--- config.mk ---
export PLATFORM = ihp-sg13g2
export DESIGN_NAME = logic_unit_pipe_flat
export DESIGN_NICKNAME = d
export VERILOG_FILES = /design/src/rtl/logic_unit_pipe_pkg.sv /design/src/rtl/logic_unit_pipe_if.sv /design/src/rtl/logic_unit_core.sv /design/src/rtl/logic_unit_pipe.sv /design/src/flat_wrapper.sv
export SDC_FILE = /design/constraint.sdc
export NUM_CORES = 1
export LEC_CHECK = 0
export BUFFER_PORTS_ARGS = -buffer_cell sg13g2_buf_2
export CORE_MARGIN = 25
export CORE_UTILIZATION = 28
export CTS_BUF_LIST = sg13g2_buf_16
export CTS_CLUSTER_SIZE = 7
export DETAILED_ROUTE_END_ITERATION = 8
export MAX_ROUTING_LAYER = Metal4
export SYNTH_ARGS = -nofsm -noshare
export SYNTH_HDL_FRONTEND = slang
export SYNTH_SLANG_ARGS = --single-unit
--- constraint.sdc ---
create_clock -name clk -period 1.68 [get_ports clk]
set_input_delay 0 -clock clk [delete_from_list [all_inputs] [get_ports clk]]
set_output_delay 0 -clock clk [all_outputs]
set_load 0.005 [all_outputs]
--- src/rtl/logic_unit_pipe_pkg.sv ---
// Shared ALU definitions: logic-unit op codes and op-code width.
package alu_pkg;

    localparam int OP_W = 3;

    localparam logic [OP_W-1:0] OP_AND  = 3'b000;
    localparam logic [OP_W-1:0] OP_OR   = 3'b001;
    localparam logic [OP_W-1:0] OP_XOR  = 3'b010;
    localparam logic [OP_W-1:0] OP_NAND = 3'b011;
    localparam logic [OP_W-1:0] OP_NOR  = 3'b100;
    localparam logic [OP_W-1:0] OP_XNOR = 3'b101;
    localparam logic [OP_W-1:0] OP_NOTA = 3'b110;
    localparam logic [OP_W-1:0] OP_ACCX = 3'b111;

endpackage

--- src/rtl/logic_unit_pipe_if.sv ---
// Request/response bundle of the pipelined logic unit (valid/ready on both sides).
interface logic_unit_pipe_if
    import alu_pkg::*;
#(
    parameter int WIDTH = 8
);

    logic             in_valid;
    logic             in_ready;
    logic [WIDTH-1:0] a;
    logic [WIDTH-1:0] b;
    logic [OP_W-1:0]  op;
    logic             acc_clr;
    logic             out_valid;
    logic             out_ready;
    logic [WIDTH-1:0] h;
    logic             zero;
    logic             parity;

    modport master (
        output in_valid, a, b, op, acc_clr, out_ready,
        input  in_ready, out_valid, h, zero, parity
    );

    modport slave (
        input  in_valid, a, b, op, acc_clr, out_ready,
        output in_ready, out_valid, h, zero, parity
    );

endinterface

--- src/rtl/logic_unit_core.sv ---
// Combinational bitwise logic core; op 111 folds operand A into the accumulator.
module logic_unit_core
    import alu_pkg::*;
#(
    parameter int WIDTH = 8
) (
    input  logic [OP_W-1:0]  op,
    input  logic [WIDTH-1:0] a,
    input  logic [WIDTH-1:0] b,
    input  logic [WIDTH-1:0] acc,
    output logic [WIDTH-1:0] result
);

    always_comb begin
        result = '0;
        case (op)
            OP_AND:  result = a & b;
            OP_OR:   result = a | b;
            OP_XOR:  result = a ^ b;
            OP_NAND: result = ~(a & b);
            OP_NOR:  result = ~(a | b);
            OP_XNOR: result = ~(a ^ b);
            OP_NOTA: result = ~a;
            OP_ACCX: result = acc ^ a;
            default: result = '0;
        endcase
    end

endmodule

--- src/rtl/logic_unit_pipe.sv ---
// Two-stage pipelined logic unit with valid/ready handshake, result flags and a running accumulator.
module logic_unit_pipe
    import alu_pkg::*;
#(
    parameter int               WIDTH    = 8,
    parameter logic [WIDTH-1:0] ACC_INIT = '0
) (
    input  logic            clk,
    input  logic            rst,
    logic_unit_pipe_if.slave bus
);

    logic             s1_valid;
    logic [WIDTH-1:0] s1_a;
    logic [WIDTH-1:0] s1_b;
    logic [OP_W-1:0]  s1_op;

    logic             out_valid;
    logic [WIDTH-1:0] h;
    logic             zero;
    logic             parity;
    logic [WIDTH-1:0] acc;

    logic             s1_load;
    logic             s2_load;
    logic             in_ready;
    logic [WIDTH-1:0] result;

    // Ready is combinational from out_ready so a full pipe can drain and refill in one edge.
    assign s2_load  = s1_valid && (!out_valid || bus.out_ready);
    assign in_ready = !s1_valid || s2_load;
    assign s1_load  = bus.in_valid && in_ready;

    logic_unit_core #(.WIDTH(WIDTH)) u_core (
        .op     (s1_op),
        .a      (s1_a),
        .b      (s1_b),
        .acc    (acc),
        .result (result)
    );

    always_ff @(posedge clk or posedge rst) begin
        if (rst) begin
            s1_valid <= 1'b0;
            s1_a     <= '0;
            s1_b     <= '0;
            s1_op    <= '0;
        end else begin
            if (s1_load) begin
                s1_valid <= 1'b1;
                s1_a     <= bus.a;
                s1_b     <= bus.b;
                s1_op    <= bus.op;
            end else if (s2_load) begin
                s1_valid <= 1'b0;
            end
        end
    end

    always_ff @(posedge clk or posedge rst) begin
        if (rst) begin
            out_valid <= 1'b0;
            h         <= '0;
            zero      <= 1'b1;
            parity    <= 1'b0;
        end else begin
            if (s2_load) begin
                out_valid <= 1'b1;
                h         <= result;
                zero      <= (result == '0);
                parity    <= ^result;
            end else if (bus.out_ready) begin
                out_valid <= 1'b0;
            end
        end
    end

    // A clear wins over the fold update; the result loaded in that same cycle already used the old acc.
    always_ff @(posedge clk or posedge rst) begin
        if (rst) begin
            acc <= ACC_INIT;
        end else if (bus.acc_clr) begin
            acc <= ACC_INIT;
        end else if (s2_load) begin
            acc <= result;
        end
    end

    assign bus.in_ready  = in_ready;
    assign bus.out_valid = out_valid;
    assign bus.h         = h;
    assign bus.zero      = zero;
    assign bus.parity    = parity;

endmodule

--- src/flat_wrapper.sv ---
// flat-port wrapper written by rule: the top's interface ports become plain ports
module logic_unit_pipe_flat import alu_pkg::*;
#(
    parameter int               WIDTH    = 8,
    parameter logic [WIDTH-1:0] ACC_INIT = '0
)
  (clk, rst, bus_in_valid, bus_a, bus_b, bus_op, bus_acc_clr, bus_out_ready, bus_in_ready, bus_out_valid, bus_h, bus_zero, bus_parity);
  logic_unit_pipe_if #(.WIDTH(WIDTH)) bus_i ();
  input  logic clk;
  input  logic rst;
  input wire logic [$bits(bus_i.in_valid)-1:0] bus_in_valid;
  input wire logic [$bits(bus_i.a)-1:0] bus_a;
  input wire logic [$bits(bus_i.b)-1:0] bus_b;
  input wire logic [$bits(bus_i.op)-1:0] bus_op;
  input wire logic [$bits(bus_i.acc_clr)-1:0] bus_acc_clr;
  input wire logic [$bits(bus_i.out_ready)-1:0] bus_out_ready;
  output wire logic [$bits(bus_i.in_ready)-1:0] bus_in_ready;
  output wire logic [$bits(bus_i.out_valid)-1:0] bus_out_valid;
  output wire logic [$bits(bus_i.h)-1:0] bus_h;
  output wire logic [$bits(bus_i.zero)-1:0] bus_zero;
  output wire logic [$bits(bus_i.parity)-1:0] bus_parity;
  assign bus_i.in_valid = bus_in_valid;
  assign bus_i.a = bus_a;
  assign bus_i.b = bus_b;
  assign bus_i.op = bus_op;
  assign bus_i.acc_clr = bus_acc_clr;
  assign bus_i.out_ready = bus_out_ready;
  assign bus_in_ready = bus_i.in_ready;
  assign bus_out_valid = bus_i.out_valid;
  assign bus_h = bus_i.h;
  assign bus_zero = bus_i.zero;
  assign bus_parity = bus_i.parity;
  logic_unit_pipe #(.WIDTH(WIDTH), .ACC_INIT(ACC_INIT)) u_core (.clk(clk), .rst(rst), .bus(bus_i));
endmodule
==> results of run 1 <==
-- state kept, by name (all words and copies together), names as in the netlist --
signal	count
u_core.acc	8
u_core.bus.parity	1
u_core.s1_b	8
u_core.s1_a	8
u_core.s1_op	3
u_core.bus.out_valid	1
u_core.bus.h	8
u_core.bus.zero	1
u_core.s1_valid	1
-- per-layer routing --
| layer | share of wire | track usage | wire (µm) |
|---|---|---|---|
| Metal5 | 0 | - | 0 |
| Metal4 | 0.046 | 0.00219 | 359 |
| Metal3 | 0.44 | 0.0626 | 3480 |
| Metal2 | 0.51 | 0.0949 | 4010 |
-- timing repair --
action	4_1_cts	5_1_grt
hold endpoints to repair	1	0
gates resized for setup	0	1
setup endpoints to repair	0	1
hold buffers	1	0
-- through the flow --
stage | setup slack, ns | power, W | util | cells
2_1_floorplan | 0.368 | 0.00203 | - | 234
3_3_place_gp | 0.119 | 0.00219 | 0.312 | 282
3_5_place_dp | 0.122 | 0.00220 | 0.312 | 282
4_1_cts | 0.106 | 0.00330 | 0.343 | 293
5_1_grt | 0.00304 | 0.00343 | 0.343 | 293
6_report | 0.133 | 0.00327 | 0.343 | 293
-- path summary, 6_finish.rpt --
kind | slack, ns | endpoint | cells past startpoint | from
setup / recovery | 0.13 | u_core.bus.parity$_DFFE_PP0P_ | 10 | u_core.s1_op[1]$_DFFE_PP0P_
hold / removal | 0.02 | u_core.acc[4]$_DFFE_PP0P_ | 2 | bus_acc_clr
setup reg to reg | 0.13 | u_core.bus.parity$_DFFE_PP0P_ | 10 | u_core.s1_op[1]$_DFFE_PP0P_
hold reg to reg | 0.29 | u_core.bus.parity$_DFFE_PP0P_ | 2 | u_core.bus.parity$_DFFE_PP0P_
max in group asynchronous | 1.11 | u_core.s1_a[1]$_DFFE_PP0P_ | 4 | rst
min in group asynchronous | 0.26 | u_core.acc[3]$_DFFE_PP0P_ | 3 | rst
-- power by group --
group          switching, W  internal (W)
Clock              0.000306      0.000778
Combinational      0.000299      0.000331
Sequential        0.0000988       0.00146
-- cells in the mapped netlist --
| library cell | count |
|---|---|
| nand2_1 | 8 |
| xor2_1 | 2 |
| nor2b_1 | 6 |
| a21o_1 | 13 |
| mux2_1 | 21 |
| buf_2 | 3 |
| a221oi_1 | 9 |
| a21oi_1 | 17 |
| xnor2_1 | 6 |
| buf_8 | 2 |
| o21ai_1 | 23 |
| nor3_1 | 6 |
| and3_1 | 2 |
| a22oi_1 | 3 |
| and2_1 | 7 |
| buf_1 | 4 |
| nand3b_1 | 3 |
| buf_16 | 2 |
| nand4_1 | 2 |
| nand3_1 | 3 |
| nand2b_1 | 10 |
| dfrbpq_1 | 39 |
| nor2b_2 | 1 |
| inv_1 | 6 |
| or2_1 | 5 |
| buf_4 | 1 |
| nor4_1 | 1 |
| nor2_1 | 29 |
-- cells by family (layout without fill, tap and decap cells) --
group | after synthesis | count (layout) | share of synthesized area
buffers and inverters | 18 | 77 | 0.0595
and+or+nand+nor | 83 | 83 | 0.176
xor gates and xnor gates | 8 | 8 | 0.0286
muxes | 21 | 21 | 0.0940
AOI/OAI and AO/OA | 65 | 65 | 0.171
DFF | 39 | 39 | 0.471
-- layout make-up --
cell class | count | area (µm²) | share of cell area
multi-input combinational | 177 | 1900 | 0.396
clock inverter | 1 | 5.44 | 0.00113
clock buffer | 9 | 408 | 0.0850
timing repair buffer | 61 | 546 | 0.114
sequential | 39 | 1910 | 0.398
inverter | 6 | 32.7 | 0.00680
==> qor.yml, run 1 <==
cp_max_fo: 8
drv_fanout: 0
grt_overflow: 0
taps: 0
synth.cell_area_mm2: 0.00405
grt_pass1_vias: 1963
fp.coreArea_mm2: 0.0140
critPathMaxStageDelay_ns: 0.25
cts_tree: "done"
drt_first_pass_iters: 4
numCtsBuffers: 9
syn_nets: 258
grt_pass1_wl_um: 12500
port_buffers: 35
status: "completed"
ys_ff_latch: 39
setup_viol: 0
cts_buffer_depth: 2
htreeDepth: 3
synth_top_area_share: 0.471
rsz0062_at_grt: "no"
ios: 36
synth_cell_type_count: 28
die_w_um: 170
cpMaxStageDelayCell: "dfrbpq_1"
start_kind: "flip-flop"
netlist_top_cells_area: "dfrbpq_1 47%, mux2_1 9.4%, nor2_1 5.2%"
insertion_delay_ns: 0.16
clkTransAtPathRegs_ns: 0.02
relSlewSlack: 0.905
area_delta_synth_final_pct: 18.5
period_needed_ns: 1.55
cts_sinks: 39
grt_util_all_layers: 0.0541
arrival_ns: 1.58
hpwl_um: 6210
initial_core_util: 0.289
drive_above_1_share: 0.174
num_rows: 31
tightest_slew_ns: 0.237
gp_congestion: 0.610
max_freq_ghz: 0.646
hold_ws_ns: 0.0196
peakVddDrop_mv: 15.0
layout_common_cells: "39 x buf_2, 39 x dfrbpq_1, 29 x nor2_1"
synth_seq_area_share: 0.471
setup_tns_ns: 0
num_vias: 1859
diodes: 0
antenna_found_initial: 0
synth_cells: 234
die_area_mm2: 0.0290
criticalPathCategory: "reg2reg"
die_y_um: 170
drc: 0
hold_class: "in2reg"
cts_setup_buffers: 0
worstPathRequired_ns: 1.71
skew_ns: 0.00212
path_cells: "buf_8 > buf_2 > buf_2 > o21ai_1 > a221oi_1 > o21ai_1 > xnor2_1 > xnor2_1 > xnor2_1 > o21ai_1"
drt_first_iter_violations: 93
fill_cells: 910
postLayoutCellArea_mm2: 0.00480
placed_area_mm2: 0.00437
hold_violations: 0
viasPerCell: 6.34
endpoint_kind: "flip-flop"
grt_max_degree: 9
drv_slew: 0
ant_nets: 0
timing.final.crit_share: 0.921
wl_per_cell_um: 26.8
finalNetCount: 318
synth_warnings: 1
crit_buf_inv: 3
synth_top_area_cell: "dfrbpq_1"
total_leakage_power_nw: 605
cts_root_buf: "buf_16"
cap_violations: 0
cpLargestDelayFamily: "compound AO/OA/AOI/OAI gates"
postSynthAreaPerCell_um2: 17.3
power_density_mw_per_mm2: 681
routed_wl_um: 7850
(Power assumes the default switching activity.)
==> run 2, diff against run 1 <==
--- a/config.mk
+++ b/config.mk
@@ -8,10 +8,10 @@
 export BUFFER_PORTS_ARGS = -buffer_cell sg13g2_buf_2
 export CORE_MARGIN = 25
 export CORE_UTILIZATION = 28
-export CTS_BUF_LIST = sg13g2_buf_16
 export CTS_CLUSTER_SIZE = 7
 export DETAILED_ROUTE_END_ITERATION = 8
 export MAX_ROUTING_LAYER = Metal4
+export RECOVER_POWER = 100
 export SYNTH_ARGS = -nofsm -noshare
 export SYNTH_HDL_FRONTEND = slang
 export SYNTH_SLANG_ARGS = --single-unit
==> constraint.sdc (replaced) <==
create_clock -name clk -period 1.49 [get_ports clk]
set_input_delay 0 -clock clk [delete_from_list [all_inputs] [get_ports clk]]
set_output_delay 0 -clock clk [all_outputs]
set_load 0.005 [all_outputs]
==> run 2 against run 1 <==
  * Via count is 3.1% higher
  * Count of clock-buffer cells in the layout stayed put
  * Global-route usage is 0.11 points lower
  * Flip-flop and latch count stayed put
  * Utilization is 1.3 points higher
  * Highest routed layer unchanged
==> qor.yml, run 2 (same netlist as run 1, synthesis figures left out) <==
status: "completed"
cts_sinks: 39  # unchanged
viasPerCell: 5.90  # -7.0%
hold_class: "in2async"
insertion_delay_ns: 0.23  # +0.07 ns
power_density_mw_per_mm2: 602  # -12%
relSlewSlack: 0.908  # +0.00302
grt_pass1_wl_um: 12500  # +0.11%
taps: 0  # unchanged
drive_above_1_share: 0.135  # -0.0387
postLayoutCellArea_mm2: 0.00498  # +3.7%
cts_tree: "done"
hpwl_um: 6150  # -1.1%
skew_ns: 0.00777  # +0.00565 ns
hold_violations: 0  # unchanged
start_kind: "flip-flop"
num_rows: 31  # unchanged
routed_wl_um: 7850  # unchanged
dp_slack_ns: 0.0398  # -0.0822 ns
use_metal2: 0.0938  # -0.00109
drt_first_iter_violations: 101  # +8.6%
drc: 0  # unchanged
antenna_found_initial: 0  # unchanged
diodes: 0  # unchanged
setup_tns_ns: 0  # unchanged
cp_max_fo: 8  # unchanged
ant_nets: 0  # unchanged
endpoint_kind: "flip-flop"
period_needed_ns: 1.42  # -0.128 ns
final_cells: 325  # +11%
max_freq_ghz: 0.705  # +9.0%
fill_cells: 916  # +0.66%
die_area_mm2: 0.0290  # unchanged
timing.final.crit_share: 0.952  # +0.0318
drt_first_pass_iters: 4  # unchanged
total_leakage_power_nw: 590  # -2.5%
fp.coreArea_mm2: 0.0140  # unchanged
use_metal4: 0  # -0.00219
grt_util_all_layers: 0.0529  # -0.00114
finalNetCount: 350  # +10%
gp_congestion: 0.598  # -2.0%
peakVddDrop_mv: 5.40  # -64%
cts_buffer_depth: 2  # unchanged
cp_common_cell: "xnor2_1"
wl_per_cell_um: 24.1  # -9.8%
tightest_slew_ns: 0.230  # -0.00758 ns
grt_pass1_vias: 2007  # +2.2%
initial_core_util: 0.289  # unchanged
setup_ws_ns: 0.0708  # -0.0624 ns
arrival_ns: 1.52  # -0.06 ns
port_buffers: 35  # unchanged
drv_slew: 0  # unchanged
final_common_cell: "buf_1"
ios: 36  # unchanged
grt-busiest-layer: "Metal2"
critPathMaxStageDelay_ns: 0.20  # -0.05 ns
placed_cells: 290  # +2.8%
layout_common_cells: "40 x buf_1, 36 x dfrbpq_1, 29 x nor2_1"
drv_fanout: 0  # unchanged
area_delta_synth_final_pct: 22.9
multi_input_area_mm2: 0.00191  # +0.38%
worstPathRequired_ns: 1.59  # -0.12 ns
regArea_mm2: 0.00192  # +0.29%
cpMaxStageDelayCell: "dfrbpq_2"
htreeDepth: 3  # unchanged
placed_area_mm2: 0.00449  # +2.7%
die_y_um: 170  # unchanged
criticalPathCategory: "reg2reg"
use_metal3: 0.0623  # -0.000363
numCtsBuffers: 9  # unchanged
die_w_um: 170  # unchanged
rsz0062_at_grt: "no"
clkTransAtPathRegs_ns: 0.05  # +0.03 ns
cts_root_buf: "buf_4"
cap_violations: 0  # unchanged
path_cells: "buf_8 > buf_8 > or2_1 > a21oi_1 > nor3_1 > o21ai_1 > xnor2_1 > xnor2_1 > xnor2_1 > o21ai_1"
setup_viol: 0  # unchanged
num_vias: 1917  # +3.1%
grt_overflow: 0  # unchanged
report.power.total_w: 0.00300  # -8.4%
grt_max_degree: 9  # unchanged
-- run 2: cell types whose count changed in the layout (fill, tap and decap cells not counted), sizes merged --
cell	change
buf	+10
dlygate4sd3	+22
-- run 2: timing repair --
action | in CTS | in global routing
setup buffers | 0 | 2
endpoints found under the setup margin | 0 | 4
endpoints found under the hold margin | 29 | 0
resized for setup | 0 | 7
hold buffers | 23 | 0
-- run 2: metrics by stage --
step | util | hold WS [ns]
after floorplan | - | 0.0528
after global routing | 0.356 | 0.170
after detailed placement | 0.321 | 0.168
after global placement | 0.321 | 0.168
after CTS | 0.357 | 0.153
final | 0.356 | 0.135
-- run 2: final timing paths --
path | to | from | cells after the start | slack (ns)
worst max-delay path | u_core.bus.parity$_DFFE_PP0P_ | u_core.s1_op[1]$_DFFE_PP0P_ | 10 | 0.07
worst min-delay path | u_core.bus.parity$_DFFE_PP0P_ | rst | 2 | 0.14
worst max register to register | u_core.bus.parity$_DFFE_PP0P_ | u_core.s1_op[1]$_DFFE_PP0P_ | 10 | 0.07
worst min register to register | u_core.bus.zero$_DFFE_PP1P_ | u_core.bus.zero$_DFFE_PP1P_ | 2 | 0.30
max in group asynchronous | u_core.s1_a[1]$_DFFE_PP0P_ | rst | 4 | 0.81
min in group clk | u_core.bus.zero$_DFFE_PP1P_ | u_core.bus.zero$_DFFE_PP1P_ | 2 | 0.30
-- run 2: metal layers --
layer / wire length, µm / up-vias
Metal5: 0 / -
Metal4: 117 / 0
Metal3: 3530 / 35
Metal2: 4200 / 847
Metal1: - / 1035
-- run 2: layout make-up --
cell class | count | area share
clock buffers | 9 | 0.0262
clock inverters | 1 | 0.00109
inverters | 6 | 0.00656
multi-input cells | 177 | 0.383
flip-flops and latches | 39 | 0.385
repair buffers | 93 | 0.198
-- run 2: power by group --
| group | internal, W | switching, W | total [W] |
|---|---|---|---|
| clock | 0.000223 | 0.000230 | 0.000454 |
| combinational | 0.000426 | 0.000363 | 0.000789 |
| sequential | 0.00164 | 0.000112 | 0.00176 |
-- run 2: critical path: cells and delay by family (launching register included) --
kind	cells	cell delay, ns
xor+xnor	3	0.39
compound gates	3	0.34
flops	1	0.20
simple gates	2	0.20
buf+inv	2	0.17
